## config.mk

```make
export PLATFORM = asap7
export DESIGN_NAME = frankie_cycle_sequencer
export DESIGN_NICKNAME = d
export VERILOG_FILES = /design/src/rtl/frankie_cycle_sequencer.sv
export SDC_FILE = /design/constraint.sdc
export NUM_CORES = 1
export LEC_CHECK = 0
export ABC_AREA = 1
export BUFFER_PORTS_ARGS = -buffer_cell BUFx4_ASAP7_75t_R
export CORE_UTILIZATION = 40
export CORNER = WC
export CTS_CLUSTER_SIZE = 20
export DETAILED_ROUTE_END_ITERATION = 16
export PLACE_DENSITY = 0.67
export SYNTH_ARGS = -nofsm -noshare
export SYNTH_HDL_FRONTEND = slang
export SYNTH_SLANG_ARGS = --single-unit
```

## constraint.sdc

```tcl
# times in ps, capacitances in fF
create_clock -name CLK -period 330 [get_ports CLK]
set_input_delay 66 -clock CLK [delete_from_list [all_inputs] [get_ports CLK]]
set_output_delay 66 -clock CLK [all_outputs]
set_load 0.5 [all_outputs]
```

## src/rtl/frankie_cycle_sequencer.sv

```systemverilog
// Multicycle fetch/decode/memory/commit sequencer. It owns the shared memory port and the IR, and it strobes commits.
// Latency with zero-wait memory is 3 cycles (4 for a memory access), plus one cycle per MemReady stall; a stalled request faults after WAIT_LIMIT waits.
module frankie_cycle_sequencer #(
  parameter int         WAIT_LIMIT = 15,
  parameter logic [4:0] HALT_OP    = 5'b11111,
  parameter int         IR_WIDTH   = 16
) (
  input  logic                CLK,
  input  logic                RESET,
  input  logic                Run,
  input  logic [IR_WIDTH-1:0] Instr,
  input  logic                MemReady,
  input  logic                MemAccess,
  input  logic                MemWriteCU,
  input  logic                JumpCU,
  output logic [4:0]          OPCODE,
  output logic                flagbit,
  output logic                IRWrite,
  output logic                MemReq,
  output logic                FetchSel,
  output logic                MemWE,
  output logic                WriteEn,
  output logic                PCInc,
  output logic                Halted,
  output logic                Fault,
  output logic [15:0]         InstrCount,
  output logic [2:0]          State
);

  typedef enum logic [2:0] {
    S_IDLE   = 3'd0,
    S_FETCH  = 3'd1,
    S_DECODE = 3'd2,
    S_MEMACC = 3'd3,
    S_COMMIT = 3'd4,
    S_FAULT  = 3'd5
  } state_t;

  localparam logic [7:0] WAIT_MAX = 8'(WAIT_LIMIT);

  state_t              state;
  logic [IR_WIDTH-1:0] ir;
  logic [7:0]          wait_cnt;
  logic [15:0]         instr_count;

  // Operand bits are consumed by the datapath outside this block.
  logic unused_operand;
  assign unused_operand = ^ir[IR_WIDTH-7:0];

  always_ff @(posedge CLK or posedge RESET) begin
    if (RESET) begin
      state       <= S_IDLE;
      ir          <= '0;
      wait_cnt    <= '0;
      instr_count <= '0;
      Halted      <= 1'b0;
      Fault       <= 1'b0;
    end else begin
      case (state)
        S_IDLE: begin
          wait_cnt <= '0;
          if (Run) begin
            state  <= S_FETCH;
            Halted <= 1'b0;
          end
        end
        S_FETCH: begin
          if (MemReady) begin
            ir       <= Instr;
            wait_cnt <= '0;
            state    <= S_DECODE;
          end else if (wait_cnt == WAIT_MAX) begin
            state <= S_FAULT;
            Fault <= 1'b1;
          end else begin
            wait_cnt <= wait_cnt + 8'd1;
          end
        end
        S_DECODE: begin
          if (OPCODE == HALT_OP) begin
            state  <= S_IDLE;
            Halted <= 1'b1;
          end else if (MemAccess) begin
            state <= S_MEMACC;
          end else begin
            state <= S_COMMIT;
          end
        end
        S_MEMACC: begin
          if (MemReady) begin
            wait_cnt <= '0;
            state    <= S_COMMIT;
          end else if (wait_cnt == WAIT_MAX) begin
            state <= S_FAULT;
            Fault <= 1'b1;
          end else begin
            wait_cnt <= wait_cnt + 8'd1;
          end
        end
        S_COMMIT: begin
          instr_count <= instr_count + 16'd1;
          state       <= Run ? S_FETCH : S_IDLE;
        end
        S_FAULT: begin
          Fault <= 1'b1;
        end
        default: begin
          state <= S_IDLE;
        end
      endcase
    end
  end

  assign OPCODE     = ir[IR_WIDTH-1 -: 5];
  assign flagbit    = ir[IR_WIDTH-6];
  assign InstrCount = instr_count;
  assign State      = state;

  // IRWrite is the only strobe that also looks at MemReady.
  assign IRWrite  = (state == S_FETCH) && MemReady;
  assign MemReq   = (state == S_FETCH) || (state == S_MEMACC);
  assign FetchSel = (state == S_FETCH);
  assign MemWE    = (state == S_MEMACC) && MemWriteCU;
  assign WriteEn  = (state == S_COMMIT);
  assign PCInc    = (state == S_COMMIT) && !JumpCU;

endmodule

```

# == Word level (Yosys, flattened, before mapping) ==
# Cells that the tools add are included.
# op_classes
addsub,2
eq_ne,12
muxes,17
bitwise,1
reduce_logical,15
# ops
cell,n
two-way mux 3 bit,6
one-hot mux 3 bit (6 select lines),1
adder 16 x 1 -> 16 bit (second input constant),1
two-way mux 8 bit,2
one-hot mux 8 bit (2 select lines),1
adder 8 x 1 -> 8 bit (second input constant),1
== test 8 x 4 -> 1 bit (second input constant),1
== test 3 x 2 -> 1 bit (second input constant),2
== test 3 bit (second input constant),2
inequality test 2 bit (second input constant),3
AND reduction 2 bit,3
AND reduction 3 bit,2
nonzero test 2 bit,3
== test 5 bit (second input constant),1
two-way mux 1 bit,5
one-hot mux 1 bit (2 select lines),2
== test 3 x 1 -> 1 bit (second input constant),1
logical AND 1 bit,3
zero test 3 bit,1
inequality test 3 bit (second input constant),1
inequality test 2 x 1 -> 1 bit (second input constant),1
OR reduction 2 bit,1
zero test 1 bit,1
logical OR 1 bit,1
inverter 1 bit,1
# word_totals
ff_bits,45
inputBits,23
output_inout_bits,33
wordCells,53

# == Depth between registers and ports, before layout ==
# Gate-level depths: netlist (run 1).
# logic_depth
depth_word,4
depth_mapped,8
ltp_nobuf,7

# == Worst setup path before layout (run 1) ==
# No wires, ideal clock.
# synth_timing
path_kind,register -> register
startpoint,"reg state[0], in the netlist State[0]"
endpoint,"reg instr_count[13], in the netlist InstrCount[13]"
setup_ps,34.3
arrival_time_ps,349.8
t_required_ps,295.7
path_slack_ps,-54.1
path_stages_with_launch,7
n_path_buf,0
period_less_slack_ps,384.1
cell_sequence,DFFASRHQNx1 AND2x4 NAND2x2 NOR2x1 NAND2x1 NOR2x1 XOR2x2
# synth_between
elab_chain_cells,1
# synth_rtl
element,line_no,source
from (decl),41,state_t state;
from (signal assigned),102,state <= Run ? S_FETCH : S_IDLE;
== test 3 bit,59,case (state)
to (signal assigned),101,instr_count <= instr_count + 16'd1;
to (decl),44,logic [15:0] instr_count;
# No other way between the ends.
# A chain may end at the register's enable or synchronous reset.

# == Worst setup path after layout (run 1) ==
# layout_timing
startpoint,"reg state[0], in the netlist State[0]"
endpoint,out IRWrite
# layout_between
elab_chain_cells,2
# layout_rtl
element,line_no,source
== test 3 x 1 -> 1 bit,120,assign IRWrite = (state == S_FETCH) && MemReady;
logical AND 1 bit,120,
to (decl),18,"output logic IRWrite,"
# No other way between the ends.

==> impl_metrics.yaml, run 1 <==
synth:
  syn_inst: 230
  netlist_area_um2: 31.3
  synth-seq-area-share_pct: 42.4
  synth_cell_type_count: 29
  yosys_warnings: 1
  ys_ff_latch: 35
  synth-main-ff-cell: "DFFASRHQNx1"
  syn-mean-instance-area_um2: 0.136
  async_reset_ff_share_pct: 100
die:
  die_y_um: 10.8
  die_area_um2: 118
  core.rowCount: 32
  start_util_pct: 41.2
  core-area_um2: 76.0
  ios: 56
  chipWidth_um: 10.8
routing:
  drc: 0
  viasPerCell: 5.41
  antenna_left: 0
  first_pass_iters: 2
  vias: 2574
  drt_iter0_drc: 32
  drt-total-wl_um: 641
  wl_per_cell_um: 1.35
grt:
  grt_pass1_wl_um: 1090
  grt_pass1_vias: 2539
  grt.total_usage_pct: 6.87
  grt_max_degree: 23
  overflow: 0
critical_path:
  cp.required_ps: 264
  worst_setup_path_end_kind: "output pin"
  cp_cell_sequence: "BUFx3 > BUFx6f > NOR2x2 > AND3x4 > BUFx6f"
  arrival_ps: 344
  start_kind: "flip-flop"
  critical_path_class: "flip-flop to output pin"
  worstPathMaxFanout: 3
  crit_top_cell: "BUFx6f"
  cpPeakStageDelay_ps: 108
  worst_path_max_delay_cell: "DFFASRHQNx1"
timing:
  fmax_mhz: 2440
  post-route-period-util_pct: 124
  tns_ps: -1496
  min_period_ps: 410
  report.final.slew_viol_count: 0
  setup_ws_ps: -80.4
  setup_viol: 41
  rsz0062_at_grt: "yes"
  worst_slew_pin_slew_ps: 106
  hold_violations: 0
  skew_ps: 8.20
  slew-limit-headroom_pct: 67.0
power:
  cellPowerDensity_mw_per_mm2: 10800
  power_leakage_nw: 707
  vdd.ir_drop.worst_uv: 2950
place:
  hpwl_um: 460
  place_congestion: 0.569
  portBuffers: 45
layout:
  syn2layout_area_growth_pct: 60.9
  drive_gt1_share_pct: 53.2
  diodes: 0
  nNetsFinal: 434
  final_util_pct: 66.3
hold_path:
  hp-class: "primary input to asynchronous set/reset pin"
status:
  status: "finished, violations left"
  violations: "negative setup slack"
clock_network:
  clk_pin_slew_worst_paths_ps: 52
  cts_tree: "built"
  h-tree-depth: 2
  numCtsBuffers: 5
  worstSkewPairLatency_ps: 77
  cts.sinks: 35
  cts-root-buf: "BUFx2"
  ctsLongestPathBuffers: 2
job:
  maxCapViolCount: 0
==> metrics by stage <==
| stage | setup slack (ps) | power, mW | instance area (um^2) | std cells | hold WS, ps |
|---|---|---|---|---|---|
| after floorplan | -49.9 | 0.287 | 33.1 | 264 | 58.6 |
| after global placement | -17.7 | 0.386 | 43.4 | 423 | 88.0 |
| after detailed placement | -20.9 | 0.388 | 43.4 | 423 | 88.2 |
| after CTS | -82.8 | 0.510 | 48.2 | 457 | 1.76 |
| after global routing | -98.9 | 0.566 | 50.4 | 476 | 5.69 |
| final | -80.4 | 0.544 | 50.4 | 476 | 10.5 |
==> flip-flops by register name, summed over array words and instances (netlist names) <==
| register | flops |
|---|---|
| Halted | 1 |
| Fault | 1 |
| State | 3 |
| ir | 6 |
| InstrCount | 16 |
| wait_cnt | 8 |
==> logic make-up after synthesis <==
group,count (synthesis),synth area share (%)
and+or+nand+nor,99,31.0
buffers and inverters,47,8.47
AOI/OAI and AO/OA,36,11.9
DFF,35,42.4
xor gates and xnor gates,12,6.15
other,1,0.140
==> report_power, final <==
| part | switching [mW] | internal (mW) | total (mW) |
|---|---|---|---|
| Combinational | 0.142 | 0.213 | 0.356 |
| Sequential | 0.0194 | 0.110 | 0.130 |
| Clock | 0.0325 | 0.0266 | 0.0590 |
| Total | 0.194 | 0.350 | 0.544 |
==> critical path, delay by kind of cell (launching register included) <==
family	cells	cell delay [ps]
and+or+nand+nor	2	63
buffers and inverters	3	94
DFF	1	108
==> timing repair <==
item	CTS	global route
hold endpoints to repair	0	1
gates cloned	1	0
hold buffers	0	1
setup endpoints to repair	42	60
resized for setup	81	40
setup buffers	25	22
pin swaps	10	15
==> cell usage after synthesis, types with 3 or more instances <==
cell type / n / area, um^2
AND2x2: 9 / 0.787
XOR2x2: 12 / 1.92
OR3x1: 4 / 0.350
OAI21x1: 5 / 0.583
NOR2x2: 4 / 0.583
DFFASRHQNx1: 35 / 13.3
NAND2x1: 20 / 1.75
AOI21x1: 9 / 1.05
NAND3x1: 3 / 0.481
AND3x1: 10 / 0.875
INVx2: 4 / 0.233
INVx1: 37 / 1.62
NAND2x2: 3 / 0.437
AO21x1: 17 / 1.49
NOR2x1: 38 / 3.32
==> cells in the final DEF (no fill, tap or decap), types with 2 or more instances in the layout <==
| cell | synthesis | routed |
|---|---|---|
| NOR2x2 | 4 | 12 |
| AND3x1 | 10 | 9 |
| INVx1 | 37 | 24 |
| TIEHIx1 | 1 | 35 |
| BUFx4 | 0 | 25 |
| AND4x1 | 2 | 2 |
| OR3x1 | 4 | 4 |
| AOI21x1 | 9 | 9 |
| NOR2x1 | 38 | 30 |
| BUFx3 | 0 | 26 |
| BUFx2 | 0 | 59 |
| NAND3x1 | 3 | 3 |
| AND2x2 | 9 | 6 |
| BUFx4f | 0 | 7 |
| DFFASRHQNx1 | 35 | 35 |
| NAND2x1 | 20 | 17 |
| AND2x4 | 1 | 4 |
| NAND2x2 | 3 | 6 |
| INVx2 | 4 | 13 |
| AND3x4 | 2 | 3 |
| AOI22x1 | 2 | 2 |
| XOR2x2 | 12 | 12 |
| BUFx6f | 2 | 32 |
| OAI21x1 | 5 | 5 |
| AO21x1 | 17 | 17 |
| OA21x2 | 2 | 2 |
| INVx3 | 2 | 5 |
==> path summary, 6_finish.rpt <==
path,cells after the start,startpoint,endpoint,slack (ps)
max in group asynchronous,3,RESET,InstrCount[3]$_DFFE_PP0P_,212
setup / recovery,5,State[0]$_DFFE_PP0P_,IRWrite,-80
hold reg to reg,1,Halted$_DFFE_PP0P_,Halted$_DFFE_PP0P_,87
hold / removal,2,RESET,InstrCount[15]$_DFFE_PP0P_,10
setup reg to reg,8,State[0]$_DFFE_PP0P_,wait_cnt[5]$_DFFE_PP0P_,-55
min in group CLK,2,Instr[13],ir[13]$_DFFE_PP0P_,21
==> area by class of cell <==
class	instances	area (um^2)
Clock buffer	8	0.714
Fill cell	389	25.7
Inverter	44	2.36
Multi-Input combinational cell	147	16.3
Sequential cell	35	13.3
Tap cell	64	1.87
Tie cell	35	1.53
Timing Repair Buffer	143	14.4
==> metal layers <==
layer  track usage, %  up-vias  wire length [um]
M6                  0        0                 0
M5               1.63        0                13
M2               14.5     1399               245
M4               2.77       22                55
M7                  0        -                 0
M3               14.5      121               327
M1                  -     1032                 -
Power figures use the tool's default switching activity.
==> run 2, diff against run 1 <==
--- a/config.mk
+++ b/config.mk
@@ -5,7 +5,6 @@
 export SDC_FILE = /design/constraint.sdc
 export NUM_CORES = 1
 export LEC_CHECK = 0
-export ABC_AREA = 1
 export BUFFER_PORTS_ARGS = -buffer_cell BUFx4_ASAP7_75t_R
 export CORE_UTILIZATION = 40
 export CORNER = WC
==> run 2 against run 1 <==
- the run still ends with negative setup slack unresolved
- setup slack lost 27 ps
- critical path depth grew 1
- clock-buffer cell count shrank 1
- highest routed layer unchanged
- final cell count shrank 11%
- via count shrank 4.0%
- critical endpoint is now PCInc
- wire length grew 5.3%
- die area shrank 7.8%
==> impl_metrics.yaml, run 2 <==
timing:
  setup_viol: 46
  rsz0062_at_grt: "yes"
  setup_ws_ps: -107
  worst_slew_pin_slew_ps: 235
  slew-limit-headroom_pct: 26.7
  hold_slack_ps: 23.2
  fmax_mhz: 2290
  post-route-period-util_pct: 133
  report.final.slew_viol_count: 0
  hold_violations: 0
  min_period_ps: 437
  skew_ps: 8.97
status:
  violations: "negative setup slack"
  status: "finished, violations left"
die:
  core.rowCount: 30
  ios: 56
  core-area_um2: 67.8
  chipWidth_um: 10.4
  die_y_um: 10.4
  start_util_pct: 41.8
  die_area_um2: 108
routing:
  vias: 2471
  route.m3.wl_um: 361
  wl_per_cell_um: 1.59
  drt-total-wl_um: 675
  first_pass_iters: 3
  route.m4.wl_um: 63
  drt_iter0_drc: 34
  wl_m2_um: 230
  antenna_left: 0
  viasPerCell: 5.81
  drc: 0
grt:
  grt.total_usage_pct: 7.28
  grt_pass1_vias: 2289
  grt_pass1_wl_um: 1030
  grt_max_degree: 36
  overflow: 0
place:
  portBuffers: 45
  dp_cells: 373
  hpwl_um: 440
  place_congestion: 0.522
layout:
  fillerInstances: 318
  drive_gt1_share_pct: 58.4
  largest_reg_flops: 16
  nNetsFinal: 387
  syn2layout_area_growth_pct: 67.8
  final_cells: 425
  layout_commonest_cell: "BUFx2"
  diodes: 0
  final_cell_mix: "BUFx2, BUFx6f, DFFASRHQNx1, TIEHIx1, BUFx3"
synth:
  synth_cell_type_count: 32
  synth_most_common_cell: "DFFASRHQNx1"
  syn_inst: 192
  yosys.area.top_type: "DFFASRHQNx1"
  async_reset_ff_share_pct: 100
  synth_top_area_share_pct: 46.8
  syn-mean-instance-area_um2: 0.148
  netlist_area_um2: 28.3
  yosys_warnings: 1
  ys_ff_latch: 35
  synth-seq-area-share_pct: 46.8
  synth-main-ff-cell: "DFFASRHQNx1"
  synth_top_cells_by_area: "DFFASRHQNx1, INVx1, XNOR2x2, OAI21x1, OR2x2"
  synth_commonest_cells: "DFFASRHQNx1, INVx1, OR2x2, OR3x1, AND3x1"
critical_path:
  cp.required_ps: 264
  worst_setup_path_end_kind: "output pin"
  worstPathMaxFanout: 3
  start_kind: "flip-flop"
  cp_cell_sequence: "BUFx3 > INVx6 > BUFx6f > OR3x1 > NOR2x1 > BUFx4f"
  rrSetupSlack_ps: -102
  worst_path_max_delay_cell: "DFFASRHQNx1"
  critical_path_class: "flip-flop to output pin"
  cpPeakStageDelay_ps: 101
  arrival_ps: 371
clock_network:
  cts.sinks: 35
  worstSkewPairLatency_ps: 79
  ctsHoldBuffers: 0
  ctsLongestPathBuffers: 2
  numCtsBuffers: 5
  clk_pin_slew_worst_paths_ps: 56
  cts-root-buf: "BUFx2"
  h-tree-depth: 2
  cts_tree: "built"
power:
  vdd.ir_drop.worst_uv: 3030
  power_mw: 0.492
  cellPowerDensity_mw_per_mm2: 10300
  power_leakage_nw: 713
hold_path:
  hp-class: "primary input to flip-flop"
job:
  maxCapViolCount: 0
-- run 2: cell count changes after synthesis, moves of 5 or more --
cell / before / now
AO21x1: 17 / 6
BUFx2: 0 / 7
INVx1: 37 / 32
NAND2x1: 20 / 2
NOR2x1: 38 / 5
OA21x2: 2 / 8
OR2x2: 1 / 11
OR3x1: 4 / 11
OR5x1: 0 / 5
XNOR2x2: 0 / 7
XOR2x2: 12 / 0
-- run 2: cell families (layout without fill, tap and decap cells) --
group | after synthesis | count (layout) | synth area share [%]
simple gates | 62 | 62 | 21.3
xor+xnor | 11 | 11 | 6.43
compound gates | 39 | 39 | 17.0
other cells | 1 | 35 | 0.154
flops | 35 | 35 | 46.8
buf+inv | 44 | 183 | 8.23
-- run 2: worst max-delay path: cells and delay by family (launching register included) --
family / cells / cell delay, ps
buffers and inverters: 4 / 107
DFF: 1 / 101
and+or+nand+nor: 2 / 84
-- run 2: worst paths after layout --
path | from | to | cells after the start
worst max-delay path | State[1]$_DFFE_PP0P_ | PCInc | 6
worst min-delay path | MemAccess | State[2]$_DFFE_PP0P_ | 3
worst max register to register | InstrCount[0]$_DFFE_PP0P_ | InstrCount[12]$_DFFE_PP0P_ | 5
worst min register to register | Halted$_DFFE_PP0P_ | Halted$_DFFE_PP0P_ | 1
max in group asynchronous | RESET | State[1]$_DFFE_PP0P_ | 2
min in group asynchronous | RESET | InstrCount[15]$_DFFE_PP0P_ | 2
-- run 2: power breakdown --
part	internal, mW	switching (mW)	total, mW
Clock	0.0256	0.0346	0.0602
Combinational	0.194	0.116	0.311
Sequential	0.106	0.0149	0.121
-- run 2: timing repair --
action | 4_1_cts | 5_1_grt
pin swaps | 19 | 16
endpoints found under the setup margin | 55 | 59
cloned | 0 | 0
gates resized for setup | 87 | 52
hold endpoints to repair | 0 | 0
setup buffers | 21 | 31
-- run 2: routing by layer --
metal	share of wire [%]	global-route usage, %	up-vias
M1	-	-	946
M2	34	14.7	1362
M3	53	15.3	137
M4	9.3	3.33	26
M5	3.0	2.08	0
M6	0	0	0
M7	0	0	-
-- run 2: layout make-up --
type / count / area [um^2] / area share, %
Timing Repair Buffer: 140 / 15.1 / 31.7
Sequential cell: 35 / 13.3 / 27.9
Multi-Input combinational cell: 112 / 13.2 / 27.8
Inverter: 35 / 1.97 / 4.14
Tap cell: 60 / 1.75 / 3.68
Tie cell: 35 / 1.53 / 3.22
Clock buffer: 7 / 0.642 / 1.35
Clock inverter: 1 / 0.0875 / 0.184
-- run 2: stage by stage --
stage / cell area (um^2) / setup TNS, ps / setup slack, ps / utilization (%)
after global placement: 39.8 / -1367 / -93.2 / 58.7
after global routing: 47.5 / -3141 / -117 / 70.1
after detailed placement: 39.8 / -1458 / -101 / 58.7
final: 47.5 / -2761 / -107 / 70.1
after CTS: 44.6 / -2285 / -101 / 65.7
after floorplan: 30.1 / -1225 / -111 / -
==> run 3, diff against run 2 <==
--- a/config.mk
+++ b/config.mk
@@ -10,7 +10,7 @@
 export CORNER = WC
 export CTS_CLUSTER_SIZE = 20
 export DETAILED_ROUTE_END_ITERATION = 16
-export PLACE_DENSITY = 0.67
+export PLACE_DENSITY = 0.76
 export SYNTH_ARGS = -nofsm -noshare
 export SYNTH_HDL_FRONTEND = slang
 export SYNTH_SLANG_ARGS = --single-unit
==> run 3 against run 2 <==
- maximum frequency shrank 3.6%
- the run still ends with negative setup slack unresolved
- largest cell class unchanged
- highest routed layer unchanged
- sequential share of layout area shrank 0.26 points
- clock skew shrank 0.73 ps
- sequential power is essentially flat
- power shrank 5.1%
==> impl_metrics.yaml, run 3 (synthesis gave the netlist of run 2 again) <==
status:
  status: "finished, violations left"
  violations: "negative setup slack"
clock_network:
  cts-root-buf: "BUFx2"
  ctsLongestPathBuffers: 2
  cts.sinks: 35
  worstSkewPairLatency_ps: 79
  cts_tree: "built"
  numCtsBuffers: 5
  clk_pin_slew_worst_paths_ps: 54
  h-tree-depth: 2
die:
  die_y_um: 10.4
  start_util_pct: 41.8
  core.rowCount: 30
  core-area_um2: 67.8
  die_area_um2: 108
  ios: 56
  chipWidth_um: 10.4
grt:
  busiest_layer: "M3"
  grt_max_degree: 36
  grt_pass1_wl_um: 1050
  use_m2_pct: 15.3
  grtUsagem3_pct: 15.4
  grt.total_usage_pct: 7.44
  grt_pass1_vias: 2327
  overflow: 0
  use_m4_pct: 2.96
critical_path:
  critical_path_buf_inv_count: 4
  cpPeakStageDelay_ps: 128
  worst_path_max_delay_cell: "DFFASRHQNx1"
  arrival_ps: 388
  startpoint: "State[1]$_DFFE_PP0P_"
  cp_cell_sequence: "INVx6 > BUFx12f > OR3x1 > BUFx3 > NOR2x1 > BUFx4f"
  worstPathMaxFanout: 2
  cp.required_ps: 264
  start_kind: "flip-flop"
  r2r-end: "wait_cnt[0]$_DFFE_PP0P_"
  worst_setup_path_end_kind: "output pin"
  timing.rr.start: "State[1]$_DFFE_PP0P_"
  critical_path.top_delay_family: "flip-flops"
  r2r_cells: 10
  critical_path_class: "flip-flop to output pin"
  rrSetupSlack_ps: -111
layout:
  diodes: 0
  syn2layout_area_growth_pct: 69.4
  nNetsFinal: 387
  largest_reg_flops: 16
  final_cell_mix: "BUFx6f, BUFx2, DFFASRHQNx1, TIEHIx1, BUFx3"
  layout_commonest_cell: "BUFx6f"
  final_cells: 424
  final_util_pct: 70.8
  drive_gt1_share_pct: 58.8
  fin_area_um2: 48.0
power:
  power_leakage_nw: 749
  cellPowerDensity_mw_per_mm2: 9720
  power_mw: 0.467
  vdd.ir_drop.worst_uv: 3590
routing:
  vias: 2502
  viasPerCell: 5.90
  route.m4.wl_um: 72
  drt_iter0_drc: 39
  antenna_left: 0
  drt-total-wl_um: 711
  route.m3.wl_um: 373
  drc: 0
  first_pass_iters: 3
  wl_m2_um: 242
  wl_per_cell_um: 1.68
place:
  place_congestion: 0.538
  post_dp_cell_area_um2: 39.6
  dp_cells: 371
  portBuffers: 45
  pre_cts_ws_ps: -107
  hpwl_um: 435
timing:
  slew-limit-headroom_pct: 28.0
  min_period_ps: 454
  setup_viol: 46
  fmax_mhz: 2200
  post-route-period-util_pct: 137
  hold_slack_ps: 22.8
  worst_slew_pin_slew_ps: 231
  report.final.slew_viol_count: 0
  skew_ps: 8.24
  rsz0062_at_grt: "yes"
  tns_ps: -3374
  hold_violations: 0
  setup_ws_ps: -124
hold_path:
  hp-class: "primary input to flip-flop"
  hold_depth: 3
  worstHoldEndpoint: "State[2]$_DFFE_PP0P_"
  worstHoldStart: "MemAccess"
job:
  maxCapViolCount: 0
run 3: power breakdown:
| group | total (mW) | internal [mW] | switching [mW] | leakage [nW] |
|---|---|---|---|---|
| sequential | 0.122 | 0.106 | 0.0159 | 73.2 |
| clock | 0.0483 | 0.0145 | 0.0338 | 7.19 |
| combinational | 0.297 | 0.184 | 0.112 | 669 |
run 3: final cells by class:
cell class	instances	area, um^2
well taps	60	1.75
repair buffers	140	15.6
clock inverters	2	0.160
inverters	35	1.95
flip-flops and latches	35	13.3
fillers	315	19.8
multi-input cells	112	13.4
tie cells	35	1.53
clock buffers	5	0.365
run 3: timing repair:
| action | in CTS | in global routing |
|---|---|---|
| cloned | 1 | 0 |
| gates resized for setup | 101 | 54 |
| endpoints found under the setup margin | 53 | 59 |
| hold buffers | 0 | 0 |
| hold endpoints to repair | 0 | 0 |
| setup buffers | 31 | 23 |
| pin swaps | 22 | 16 |
run 3: routing by layer:
layer | share of wire, % | vias to the layer above
M7 | 0 | -
M6 | 0 | 0
M5 | 3.1 | 0
M4 | 10 | 28
M3 | 52 | 166
M2 | 34 | 1366
M1 | - | 942
run 3: worst max path at each step:
stage	end	slack, ps	depth (start not counted)
after CTS	PCInc	-116	6
after detailed placement	InstrCount[11]$_DFFE_PP0P_	-107	5
final	PCInc	-124	6
after floorplan	InstrCount[15]$_DFFE_PP0P_	-111	5
after global placement	InstrCount[11]$_DFFE_PP0P_	-101	5
after global routing	PCInc	-137	6
run 3: worst reg2reg max path, delay by kind of cell, from the launching register on:
kind / cells / stage delay, ps
buffers and inverters: 7 / 191
DFF: 1 / 128
AOI/OAI and AO/OA: 3 / 97
